[src/rtl/tlc_pkg.sv]
// Shared types and constants for the two-approach traffic-light phase scheduler.
package tlc_pkg;

    typedef enum logic [2:0] {
        NS_GREEN  = 3'd0,
        NS_YELLOW = 3'd1,
        RED_TO_EW = 3'd2,
        EW_GREEN  = 3'd3,
        EW_YELLOW = 3'd4,
        RED_TO_NS = 3'd5
    } phase_t;

    localparam logic [2:0] LIGHT_RED    = 3'b100;
    localparam logic [2:0] LIGHT_YELLOW = 3'b010;
    localparam logic [2:0] LIGHT_GREEN  = 3'b001;

    localparam logic [2:0] WAIT_MAX  = 3'd4;
    localparam logic [3:0] TIMER_MAX = 4'd15;

endpackage

[src/rtl/approach_wait_counter.sv]
// Saturating 0..4 demand counter for one approach; counts waiting ticks while not green.
module approach_wait_counter
    import tlc_pkg::*;
(
    input  logic       clk,
    input  logic       reset,
    input  logic       tick,
    input  logic       car,
    input  logic       is_green,
    input  logic       clear,
    output logic [2:0] count
);

    // NOTE: sequential state uses non-blocking assignments only, so every flop
    // samples pre-edge values regardless of block ordering.
    always_ff @(posedge clk or posedge reset) begin
        if (reset) begin
            count <= 3'd0;
        end else if (clear) begin
            count <= 3'd0;
        end else if (tick && car && !is_green) begin
            count <= (count >= WAIT_MAX) ? WAIT_MAX : count + 3'd1;
        end
    end

endmodule

[src/rtl/tlc_phase_scheduler.sv]
// Six-state NS/EW phase scheduler: FSM, tick-based phase timer and light decode.
module tlc_phase_scheduler
    import tlc_pkg::*;
#(
    parameter int MIN_GREEN     = 4,
    parameter int MAX_GREEN     = 12,
    parameter int YELLOW_TICKS  = 3,
    parameter int ALL_RED_TICKS = 1
) (
    input  logic       clk,
    input  logic       reset,
    input  logic       tick,
    input  logic       ns_car,
    input  logic       ew_car,
    output logic [2:0] ns_light,
    output logic [2:0] ew_light,
    output logic [2:0] ns_wait,
    output logic [2:0] ew_wait,
    output logic [2:0] phase
);

    localparam logic [4:0] MIN_N    = 5'(MIN_GREEN);
    localparam logic [4:0] MAX_N    = 5'(MAX_GREEN);
    localparam logic [4:0] YELLOW_N = 5'(YELLOW_TICKS);
    localparam logic [4:0] RED_N    = 5'(ALL_RED_TICKS);

    phase_t     state, next_state;
    logic [3:0] timer;
    logic [4:0] n;
    logic       state_change;

    // n counts the current tick too, so it can reach 16 once the timer saturates
    assign n            = {1'b0, timer} + 5'd1;
    assign state_change = (next_state != state);

    always_ff @(posedge clk or posedge reset) begin
        if (reset) begin
            state <= NS_GREEN;
            timer <= 4'd0;
        end else begin
            state <= next_state;
            if (state_change) begin
                timer <= 4'd0;
            end else if (tick && timer != TIMER_MAX) begin
                timer <= timer + 4'd1;
            end
        end
    end

    // NOTE: every always_comb output gets a default first so no path infers a latch.
    always_comb begin
        next_state = state;
        case (state)
            NS_GREEN:  if (tick && ((n >= MIN_N && ew_wait == WAIT_MAX) ||
                                    (n >= MAX_N && ew_wait != 3'd0)))     next_state = NS_YELLOW;
            NS_YELLOW: if (tick && n == YELLOW_N)                          next_state = RED_TO_EW;
            RED_TO_EW: if (tick && n == RED_N)                             next_state = EW_GREEN;
            EW_GREEN:  if (tick && ((n >= MIN_N && ns_wait == WAIT_MAX) ||
                                    (n >= MAX_N && ns_wait != 3'd0)))     next_state = EW_YELLOW;
            EW_YELLOW: if (tick && n == YELLOW_N)                          next_state = RED_TO_NS;
            RED_TO_NS: if (tick && n == RED_N)                             next_state = NS_GREEN;
            default:                                                       next_state = NS_GREEN;
        endcase
    end

    always_comb begin
        ns_light = LIGHT_RED;
        ew_light = LIGHT_RED;
        case (state)
            NS_GREEN:  ns_light = LIGHT_GREEN;
            NS_YELLOW: ns_light = LIGHT_YELLOW;
            EW_GREEN:  ew_light = LIGHT_GREEN;
            EW_YELLOW: ew_light = LIGHT_YELLOW;
            default:   ;
        endcase
    end

    assign phase = state;

    approach_wait_counter u_ns_wait (
        .clk      (clk),
        .reset    (reset),
        .tick     (tick),
        .car      (ns_car),
        .is_green (state == NS_GREEN),
        .clear    (state_change && next_state == NS_GREEN),
        .count    (ns_wait)
    );

    approach_wait_counter u_ew_wait (
        .clk      (clk),
        .reset    (reset),
        .tick     (tick),
        .car      (ew_car),
        .is_green (state == EW_GREEN),
        .clear    (state_change && next_state == EW_GREEN),
        .count    (ew_wait)
    );

endmodule

[config.mk]
export PLATFORM = asap7
export DESIGN_NAME = tlc_phase_scheduler
export DESIGN_NICKNAME = d
export VERILOG_FILES = /design/src/rtl/tlc_pkg.sv /design/src/rtl/approach_wait_counter.sv /design/src/rtl/tlc_phase_scheduler.sv
export SDC_FILE = /design/constraint.sdc
export NUM_CORES = 1
export LEC_CHECK = 0
export CORE_UTILIZATION = 50
export CORNER = TC
export DETAILED_ROUTE_END_ITERATION = 12
export DONT_BUFFER_PORTS = 1
export GPL_ROUTABILITY_DRIVEN = 0
export PLACE_DENSITY = 0.68
export SLEW_MARGIN = 20
export SYNTH_ARGS = -nofsm -noshare
export SYNTH_HDL_FRONTEND = slang
export SYNTH_SLANG_ARGS = --single-unit
[constraint.sdc]
# times in ps, capacitances in fF
create_clock -name clk -period 745 [get_ports clk]
set_input_delay 74.5 -clock clk [delete_from_list [all_inputs] [get_ports clk]]
set_output_delay 74.5 -clock clk [all_outputs]
set_load 5 [all_outputs]
==> results by group, run 1 <==
Route
  – DRC violation count after routing: 0
  – Routed vias: roughly 980
  – Final WL: 251 µm
  – Drt via density: about 6.4
  – First-pass iteration count of the detailed router: 2
  – Starting DRT DRC Count: 27
  – M4 Wirelength: approximately 26 µm
  – M2 wire length: 94 µm
  – WL/cell: 1.64 µm
  – Routed Antenna Nets: 0
  – M3 Routed Length: 120 µm

Clocking
  – Clk slew on worst S/H paths: 27 ps
  – H-tree depth: 1
  – CTS resizes: 0
  – Setup bufs post-CTS: 0
  – CTS Buffer Depth: 2
  – Clock Tree Root: BUFx2
  – Skew-Pair Late Insertion Delay: 43 ps
  – CTS tree: built
  – CTS buffer count: 3
  – CTS Hold Bufs: 0
  – Sink Count: 13

GRT
  – Number of global-route vias before repair: slightly below 1000
  – Remaining global-route overflow: 0
  – All-Layer GR Usage: 6.50%
  – Global-route wire length before repair: 423 µm
  – Pin count of the biggest net entering global routing: 14

Die
  – Core Region: between 20 and 25 µm²
  – Die Y: 7.21 µm
  – Ports: 20
  – Die area: ~52 µm²
  – DIE WIDTH: 7.21 µm
  – Initial core utilization: 54.4%
  – Site Rows: 18

Power and ir drop
  – Power consumption: around 130 µW
  – Cell-internal power: 63.1 µW
  – Power Dens Cells: 8700 nW/µm²
  – Max VDD drop: 3.23 mV
  – Register share of total power: between 30% and 40%
  – Leakage: between 0.009 and 0.01 µW
  – Switching share of power: 51.2%
  – Clk pwr share: roughly an eighth
  – Psw: 66.1 µW
  – Combinational power share: 51.4%

Critical path
  – Slowest CP cell: DFFASRHQNx1
  – CP arrival: 309 ps
  – Top delay family on crit path: simple AND/OR/NAND/NOR gates
  – Crit Path Max Fanout: 7
  – Critical-path cell list: INVx2, OR3x1, INVx1, NOR2x1
  – Worst path max stage delay: 89 ps
  – WP data required: 671 ps
  – Reg2Reg Depth: 6
  – Setup CP Type: register to primary output
  – Element type at the critical path end: primary output
  – Stages on the worst setup path: 4
  – Worst path buffer plus inverter count: 2
  – Crit path launch type: register

STA
  – Worst hold slack: 35.0 ps
  – Period utilization: 51.5%
  – Max-slew violations: 0
  – Final setup violation count: 0
  – Slew margin rel.: 65.7%
  – Skew final: 3.47 ps
  – RSZ-0062 raised after global routing: no
  – Final Hold Violating Endpoints: 0
  – Worst-margin pin slew: 110 ps
  – Max Clk Rate: between 2 and 3 GHz
  – Setup TNS: 0 ps
  – Min cycle time layout: 384 ps

Synthesis
  – Commonest cells in the netlist: INVx1 (19), DFFASRHQNx1 (13), NAND2x1 (9)
  – Sequential area share after synthesis: 36.3%
  – Async S/R FF share, synth: 100%
  – Yosys top cell by area: DFFASRHQNx1
  – Yosys Warn Count: 1
  – #FFs+latches synth: 13
  – Prevailing post-synth register cell: DFFASRHQNx1
  – Most common cell in the netlist: INVx1
  – Post-Syn Area: 13.6 µm²
  – Yosys top cell area share: a little over a third
  – Post-synth cell types: 28
  – Cells after Synth: 107
  – Area contributors post-synth: DFFASRHQNx1 (36%), INVx1 (6.1%), NAND2x1 (5.8%)
  – Avg Cell Area, Syn: about 0.13 µm²

Final layout
  – Final Cell Area: roughly 15 µm²
  – Sequential cell area: 4.93 µm²
  – Area of the multi-input gates: 6.93 µm²
  – Share of cells above drive strength 1: 20.5%
  – Antenna diodes: 0
  – Fillers: 146
  – Area growth, synth to finish: 9.47%
  – Final net count: 123

Run status
  – Status: finished, final reports clean

Min path
  – Hold Crit Class: input pin to asynchronous set/reset pin

Place
  – IO Port Bufs: 0
  – Post-DP HPWL: 197 µm
  – Placement Cell Area: 14.4 µm²

Job
  – Max Cap Viol: 0
-- registers in the layout (all words and copies together) (netlist names) --
name	count
phase	3
u_ns_wait.count	3
timer	4
u_ew_wait.count	3
-- power by group through the flow --
stage               Sequential (µW)  Combinational, µW  Clock (µW)
floorplan                      38.2               77.5           0
global placement               46.2               66.1           0
global route                   46.9               69.4        17.8
CTS                            45.8               66.7        17.0
detailed placement             46.3               66.5           0
finish                         45.8               66.4        16.9
-- through the flow --
stage | worst slack (ps) | util (%) | instances
global placement | 414 | 57.8 | 149
detailed placement | 413 | 57.8 | 149
CTS | 361 | 59.5 | 153
finish | 361 | 59.5 | 153
global route | 350 | 59.5 | 153
floorplan | 425 | - | 119
-- layout make-up --
type                       count  area share (%)
tap                           36            7.07
inverter                      21            6.39
multi-input combinational     66            46.7
sequential                    13            33.2
tie                           13            3.83
clock buffer                   4            2.85
-- routing by layer --
metal  GRT usage (%)  share of wire (%)  vias up
M7                 0                  0        -
M6                 0                  0        0
M5              2.09                4.0        0
M3              13.2                 48       64
M4              2.62                 10       12
M2              13.9                 37      530
M1                 -                  -      370
-- final timing paths --
| path | from | to | slack [ps] |
|---|---|---|---|
| setup / recovery | phase[2] | ew_light[2] | 361 |
| hold / removal | reset | u_ns_wait.count[1] | 35 |
| setup reg to reg | timer[1] | timer[0] | 418 |
| hold reg to reg | u_ew_wait.count[2] | u_ew_wait.count[2] | 63 |
| max in group asynchronous | reset | u_ew_wait.count[0] | 686 |
| min in group clk | tick | timer[2] | 43 |
-- placed cells by master (no fill, tap or decap), types with 3 or more instances in the layout --
cell type	Yosys	final
INVx1	19	19
DFFASRHQNx1	13	13
TIEHIx1	1	13
NAND2x1	9	9
OR3x1	8	8
AND3x1	7	7
AOI21x1	6	6
AO21x1	5	5
OA21x2	5	5
OA211x2	4	4
AND4x2	3	3
NOR2x1	3	3
BUFx2	1	3
-- kinds of logic after synthesis --
kind of cell,synth area share [%]
compound gates,24.1
buf+inv,12.3
simple gates,25.8
flops,36.3
other cells,0.323
xor+xnor,1.18
Note: power is estimated with default switching activity, not from simulation.
==> run 2, diff against run 1 <==
--- a/config.mk
+++ b/config.mk
@@ -10,7 +10,7 @@
 export DETAILED_ROUTE_END_ITERATION = 12
 export DONT_BUFFER_PORTS = 1
 export GPL_ROUTABILITY_DRIVEN = 0
-export PLACE_DENSITY = 0.68
+export PLACE_DENSITY = 0.7
 export SLEW_MARGIN = 20
 export SYNTH_ARGS = -nofsm -noshare
 export SYNTH_HDL_FRONTEND = slang
==> constraint.sdc (replaced) <==
# times in ps, capacitances in fF
create_clock -name clk -period 345 [get_ports clk]
set_input_delay 34.5 -clock clk [delete_from_list [all_inputs] [get_ports clk]]
set_output_delay 34.5 -clock clk [all_outputs]
set_load 5 [all_outputs]
==> results by group, run 2 (synthesis gave the netlist of run 1 again) <==
Route
  – Routed vias: 1011 (was 976)
  – Drt via density: 6.20 (was 6.38)
  – Routed Antenna Nets: 0 (unchanged)
  – Starting DRT DRC Count: 27 (unchanged)
  – M4 Wirelength: 31 µm (was 26 µm)
  – M2 wire length: 100 µm (was 94 µm)
  – WL/cell: 1.58 µm (was 1.64 µm)
  – DRC violation count after routing: 0 (unchanged)
  – Final WL: 258 µm (was 251 µm)
  – M3 Routed Length: 115 µm (was 120 µm)
  – First-pass iteration count of the detailed router: 2 (unchanged)

Clocking
  – Sink Count: 13 (unchanged)
  – CTS resizes: 0 (unchanged)
  – Clk slew on worst S/H paths: 26 ps (was 27 ps)
  – CTS tree: built (unchanged)
  – Clock Tree Root: BUFx2 (unchanged)
  – CTS Buffer Depth: 2 (unchanged)
  – H-tree depth: 1 (unchanged)
  – CTS buffer count: 3 (unchanged)
  – Setup bufs post-CTS: 0 (unchanged)
  – Skew-Pair Late Insertion Delay: 42 ps (was 43 ps)

Place
  – Post-DP HPWL: 201 µm (was 197 µm)
  – IO Port Bufs: 0 (unchanged)
  – Setup WS pre-CTS: 32.4 ps (was 413 ps)
  – Placement Cell Area: 15.2 µm² (was 14.4 µm²)

STA
  – Final Hold Violating Endpoints: 0 (unchanged)
  – Slew margin rel.: 63.3% (was 65.7%)
  – Max Clk Rate: 3.22 GHz
  – Worst-margin pin slew: 117 ps (was 110 ps)
  – Final setup violation count: 0 (unchanged)
  – Min cycle time layout: 310 ps
  – Setup TNS: 0 ps (unchanged)
  – RSZ-0062 raised after global routing: no (unchanged)
  – Max-slew violations: 0 (unchanged)
  – Skew final: 3.35 ps (was 3.47 ps)
  – Worst setup margin: 34.6 ps (was 361 ps)
  – Period utilization: 90.0%

GRT
  – Remaining global-route overflow: 0 (unchanged)
  – Global-route wire length before repair: 414 µm (was 423 µm)
  – M2 usage: 14.1% (was 13.9%)
  – Pin count of the biggest net entering global routing: 14 (unchanged)
  – M3 GRT Util: 12.0% (was 13.2%)
  – GR Util M4: 2.70% (was 2.62%)
  – Number of global-route vias before repair: 923 (was 961)
  – Grt peak-use layer: M2 (unchanged)
  – All-Layer GR Usage: 6.39% (was 6.50%)

Critical path
  – CP arrival: 337 ps (was 309 ps)
  – Top delay family on crit path: simple AND/OR/NAND/NOR gates (unchanged)
  – Stages on the worst setup path: 6 (was 4)
  – Setup CP Type: register to register (was register to primary output)
  – WP data required: 372 ps (was 671 ps)
  – Worst path buffer plus inverter count: 0 (was 2)
  – Worst R2R Setup Slack: 35 ps (was 418 ps)
  – Worst path max stage delay: 78 ps (was 89 ps)
  – Reg2Reg Depth: 6 (unchanged)
  – CP Launch Point: timer[0] (was phase[2])
  – Slowest CP cell: DFFASRHQNx1 (unchanged)
  – Crit path launch type: register (unchanged)
  – Critical-path cell list: AND4x2, AOI211x1, OA21x2, OR4x1, OR3x2, AOI221x1 (was INVx2, OR3x1, INVx1, NOR2x1)
  – Worst r2r src: timer[0] (was timer[1])
  – Crit Path Max Fanout: 6 (was 7)
  – Element type at the critical path end: register (was primary output)

Final layout
  – Antenna diodes: 0 (unchanged)
  – Max FFs per register: 4 (unchanged)
  – Final net count: 133 (was 123)
  – Fillers: 145 (was 146)
  – Most common cell after layout, fill and taps aside: INVx1 (unchanged)
  – Share of cells above drive strength 1: 26.8% (was 20.5%)
  – Most frequent cells in the layout: INVx1 (19), DFFASRHQNx1 (13), TIEHIx1 (13), NAND2x1 (9), BUFx3 (9) (was INVx1 (19), DFFASRHQNx1 (13), TIEHIx1 (13), NAND2x1 (9), OR3x1 (8))
  – Area growth, synth to finish: 14.8% (was 9.47%)
  – Final Cell Area: 15.6 µm² (was 14.8 µm²)
  – Biggest register: timer (unchanged)

Power and ir drop
  – Leakage: 0.0105 µW (was 0.00927 µW)
  – Power Dens Cells: 18200 nW/µm² (was 8700 nW/µm²)
  – Max VDD drop: 8.20 mV (was 3.23 mV)

Min path
  – Hold Crit Depth: 2
  – HP Start: tick
  – Hold Crit Class: input pin to register (was input pin to asynchronous set/reset pin)

Die
  – Die Y: 7.21 µm (unchanged)
  – Initial core utilization: 54.4% (unchanged)
  – DIE WIDTH: 7.21 µm (unchanged)
  – Core Region: 24.9 µm² (unchanged)
  – Die area: 51.9 µm² (unchanged)
  – Ports: 20 (unchanged)
  – Site Rows: 18 (unchanged)

Run status
  – Status: finished, final reports clean (unchanged)

Job
  – Max Cap Viol: 0 (unchanged)
## run 2: per-stage QoR
step | total power, µW | util [%] | hold slack, ps | instances
after floorplan | 250 | - | 40.1 | 119
after global placement | 256 | 61.0 | 47.0 | 158
after detailed placement | 258 | 61.0 | 48.9 | 158
after CTS | 284 | 62.5 | 3.82 | 163
after global routing | 294 | 62.5 | 4.08 | 163
final | 283 | 62.5 | 4.97 | 163
## run 2: final timing paths
| kind | end |
|---|---|
| max | timer[2] |
| min | timer[2] |
| max reg2reg | timer[2] |
| min reg2reg | u_ew_wait.count[2] |
| max in group asynchronous | u_ew_wait.count[1] |
| min in group asynchronous | u_ns_wait.count[1] |
## run 2: layout make-up
class                      count  area (µm²)  area share [%]
tap                           36        1.05            6.74
timing repair buffer          10       0.860            5.52
multi-input combinational     66        6.93            44.5
clock buffer                   4       0.292            1.87
tie                           13       0.569            3.65
inverter                      21       0.948            6.09
sequential                    13        4.93            31.6
## run 2: layer usage
metal | vias to the layer above | share of wire, %
M7 | - | 0
M1 | 390 | -
M6 | 0 | 0
M2 | 550 | 39
M5 | 0 | 3.9
M4 | 9 | 12
M3 | 62 | 45
## run 2: power by group
group	total, µW	switching (µW)	leakage (µW)	internal, µW
Clock	26.9	15.1	0.000273	11.8
Sequential	94.3	29.8	0.00214	64.4
Combinational	162	99.6	0.00810	62.3
## run 2: repair_timing
item	4_1_cts	5_1_grt
hold buffers	1	0
endpoints found under the setup margin	0	0
endpoints found under the hold margin	8	0
## run 2: worst register-to-register path: stages (launching register included)
cell and delay, ps:
DFFASRHQNx1 78, AND4x2 56, AOI211x1 24, OA21x2 27
OR4x1 43, OR3x2 47, AOI221x1 20
==> run 3, diff against run 2 <==
--- a/config.mk
+++ b/config.mk
@@ -5,6 +5,7 @@
 export SDC_FILE = /design/constraint.sdc
 export NUM_CORES = 1
 export LEC_CHECK = 0
+export CORE_ASPECT_RATIO = 0.8
 export CORE_UTILIZATION = 50
 export CORNER = TC
 export DETAILED_ROUTE_END_ITERATION = 12
==> results by group, run 3 (synthesis gave the netlist of run 1 again) <==
Route
  – DRC violation count after routing: 0 (unchanged)
  – Final WL: 261 µm (was 258 µm)
  – WL/cell: 1.64 µm (was 1.58 µm)
  – Routed vias: 1035 (was 1011)
  – Starting DRT DRC Count: 24 (was 27)
  – First-pass iteration count of the detailed router: 2 (unchanged)
  – Drt via density: 6.51 (was 6.20)
  – Routed Antenna Nets: 0 (unchanged)

GRT
  – Pin count of the biggest net entering global routing: 14 (unchanged)
  – Global-route wire length before repair: 413 µm (was 414 µm)
  – Number of global-route vias before repair: 898 (was 923)
  – All-Layer GR Usage: 6.40% (was 6.39%)
  – Remaining global-route overflow: 0 (unchanged)

Die
  – Ports: 20 (unchanged)
  – Core Region: 25.0 µm² (was 24.9 µm²)
  – Initial core utilization: 54.3% (was 54.4%)
  – Site Rows: 16 (was 18)
  – Die Y: 6.66 µm (was 7.21 µm)
  – Die area: 52.1 µm² (was 51.9 µm²)
  – DIE WIDTH: 7.82 µm (was 7.21 µm)

Min path
  – Hold Crit Class: input pin to register (unchanged)
  – HP Start: tick (unchanged)

STA
  – RSZ-0062 raised after global routing: no (unchanged)
  – Max-slew violations: 0 (unchanged)
  – Setup TNS: 0 ps (unchanged)
  – Period utilization: 91.7% (was 90.0%)
  – Slew margin rel.: 64.8% (was 63.3%)
  – Skew final: 2.66 ps (was 3.35 ps)
  – Worst hold slack: 2.30 ps (was 4.97 ps)
  – Final Hold Violating Endpoints: 0 (unchanged)
  – Final setup violation count: 0 (unchanged)
  – Min cycle time layout: 316 ps (was 310 ps)
  – Max Clk Rate: 3.16 GHz (was 3.22 GHz)
  – Worst-margin pin slew: 113 ps (was 117 ps)

Final layout
  – Most frequent cells in the layout: INVx1 (19), DFFASRHQNx1 (13), TIEHIx1 (13), NAND2x1 (9), BUFx3 (9) (unchanged)
  – Area growth, synth to finish: 14.0% (was 14.8%)
  – Fillers: 149 (was 145)
  – Share of cells above drive strength 1: 26.8% (unchanged)
  – Core Util, Final: 61.9% (was 62.5%)
  – Max FFs per register: 4 (unchanged)
  – Most common cell after layout, fill and taps aside: INVx1 (unchanged)
  – Final net count: 133 (unchanged)
  – Non-filler cells, final: 159 (was 163)
  – Biggest register: timer (unchanged)
  – Antenna diodes: 0 (unchanged)

Clocking
  – Clock Tree Root: BUFx2 (unchanged)
  – Sink Count: 13 (unchanged)
  – CTS Hold Bufs: 1 (unchanged)
  – Setup bufs post-CTS: 0 (unchanged)
  – CTS tree: built (unchanged)
  – CTS resizes: 0 (unchanged)
  – Skew-Pair Late Insertion Delay: 42 ps (about the same)
  – Clk slew on worst S/H paths: 25 ps (was 26 ps)
  – CTS Buffer Depth: 2 (unchanged)
  – CTS buffer count: 3 (unchanged)
  – H-tree depth: 1 (unchanged)

Power and ir drop
  – Power consumption: 284 µW (was 283 µW)
  – Leakage: 0.0105 µW (about the same)
  – Max VDD drop: 7.18 mV (was 8.20 mV)
  – Clk pwr share: 9.5% (about the same)
  – Cell-internal power: 138 µW (was 139 µW)
  – Psw: 146 µW (was 144 µW)
  – Power Dens Cells: 18400 nW/µm² (was 18200 nW/µm²)
  – Switching share of power: 51.3% (was 51.0%)
  – Combinational power share: 57.3% (was 57.2%)
  – Register share of total power: 33.1% (was 33.3%)

Run status
  – Status: finished, final reports clean (unchanged)

Place
  – Placed cell count: 154 (was 158)
  – IO Port Bufs: 0 (unchanged)
  – Post-DP HPWL: 208 µm (was 201 µm)

Critical path
  – Setup CP Type: register to register (unchanged)
  – CP Launch Point: timer[0] (unchanged)
  – Worst r2r src: timer[0] (unchanged)
  – WP data required: 369 ps (was 372 ps)
  – CP arrival: 341 ps (was 337 ps)
  – Crit path launch type: register (unchanged)
  – Crit Path Max Fanout: 6 (unchanged)
  – Element type at the critical path end: register (unchanged)

Job
  – Max Cap Viol: 0 (unchanged)
run 3: cell counts in the layout (fill, tap and decap cells not counted):
Identical to the previous run, type by type.
run 3: power groups by stage:
stage,registers [µW],clock network [µW],logic [µW]
after CTS,93.9,27.1,164
after global routing,95.7,28.6,170
final,94.0,27.0,163
after global placement,94.8,0,161
after floorplan,82.5,0,167
after detailed placement,95.3,0,163
run 3: worst max-delay path, cell delays in order, from the launching register on:
cell and delay, ps:
DFFASRHQNx1 78, AND4x2 57, AOI211x1 25, OA21x2 27, OR4x1 43, OR3x2 47
AOI221x1 18
run 3: worst paths after layout:
kind                       slack, ps                 end  cells past startpoint
max reg2reg                       29            timer[2]                      6
min in group asynchronous         14            phase[1]                      2
max in group asynchronous        307  u_ew_wait.count[0]                      2
min                                2            timer[2]                      2
min reg2reg                       65  u_ew_wait.count[2]                      1
max                               29            timer[2]                      6
run 3: metrics by stage:
stage,worst slack (ps),area [µm²]
6_report,28.7,15.5
3_5_place_dp,28.9,15.1
5_1_grt,22.9,15.5
3_3_place_gp,32.8,15.1
4_1_cts,31.3,15.5
2_1_floorplan,25.4,14.1
run 3: cell type report:
type	instances	area (µm²)	share of cell area, %
sequential	13	4.93	31.9
multi-input combinational	66	6.93	44.8
inverter	21	0.948	6.13
tie	13	0.569	3.68
clock buffer	4	0.292	1.89
timing repair buffer	10	0.860	5.57
tap	32	0.933	6.04
run 3: per-layer routing:
layer,GRT usage [%],wire length (µm),vias to the layer above
M1,-,-,390
M2,14.5,99,561
M3,12.5,120,75
M4,3.01,34,9
M5,1.38,6,0
M6,0,0,0
M7,0,0,-
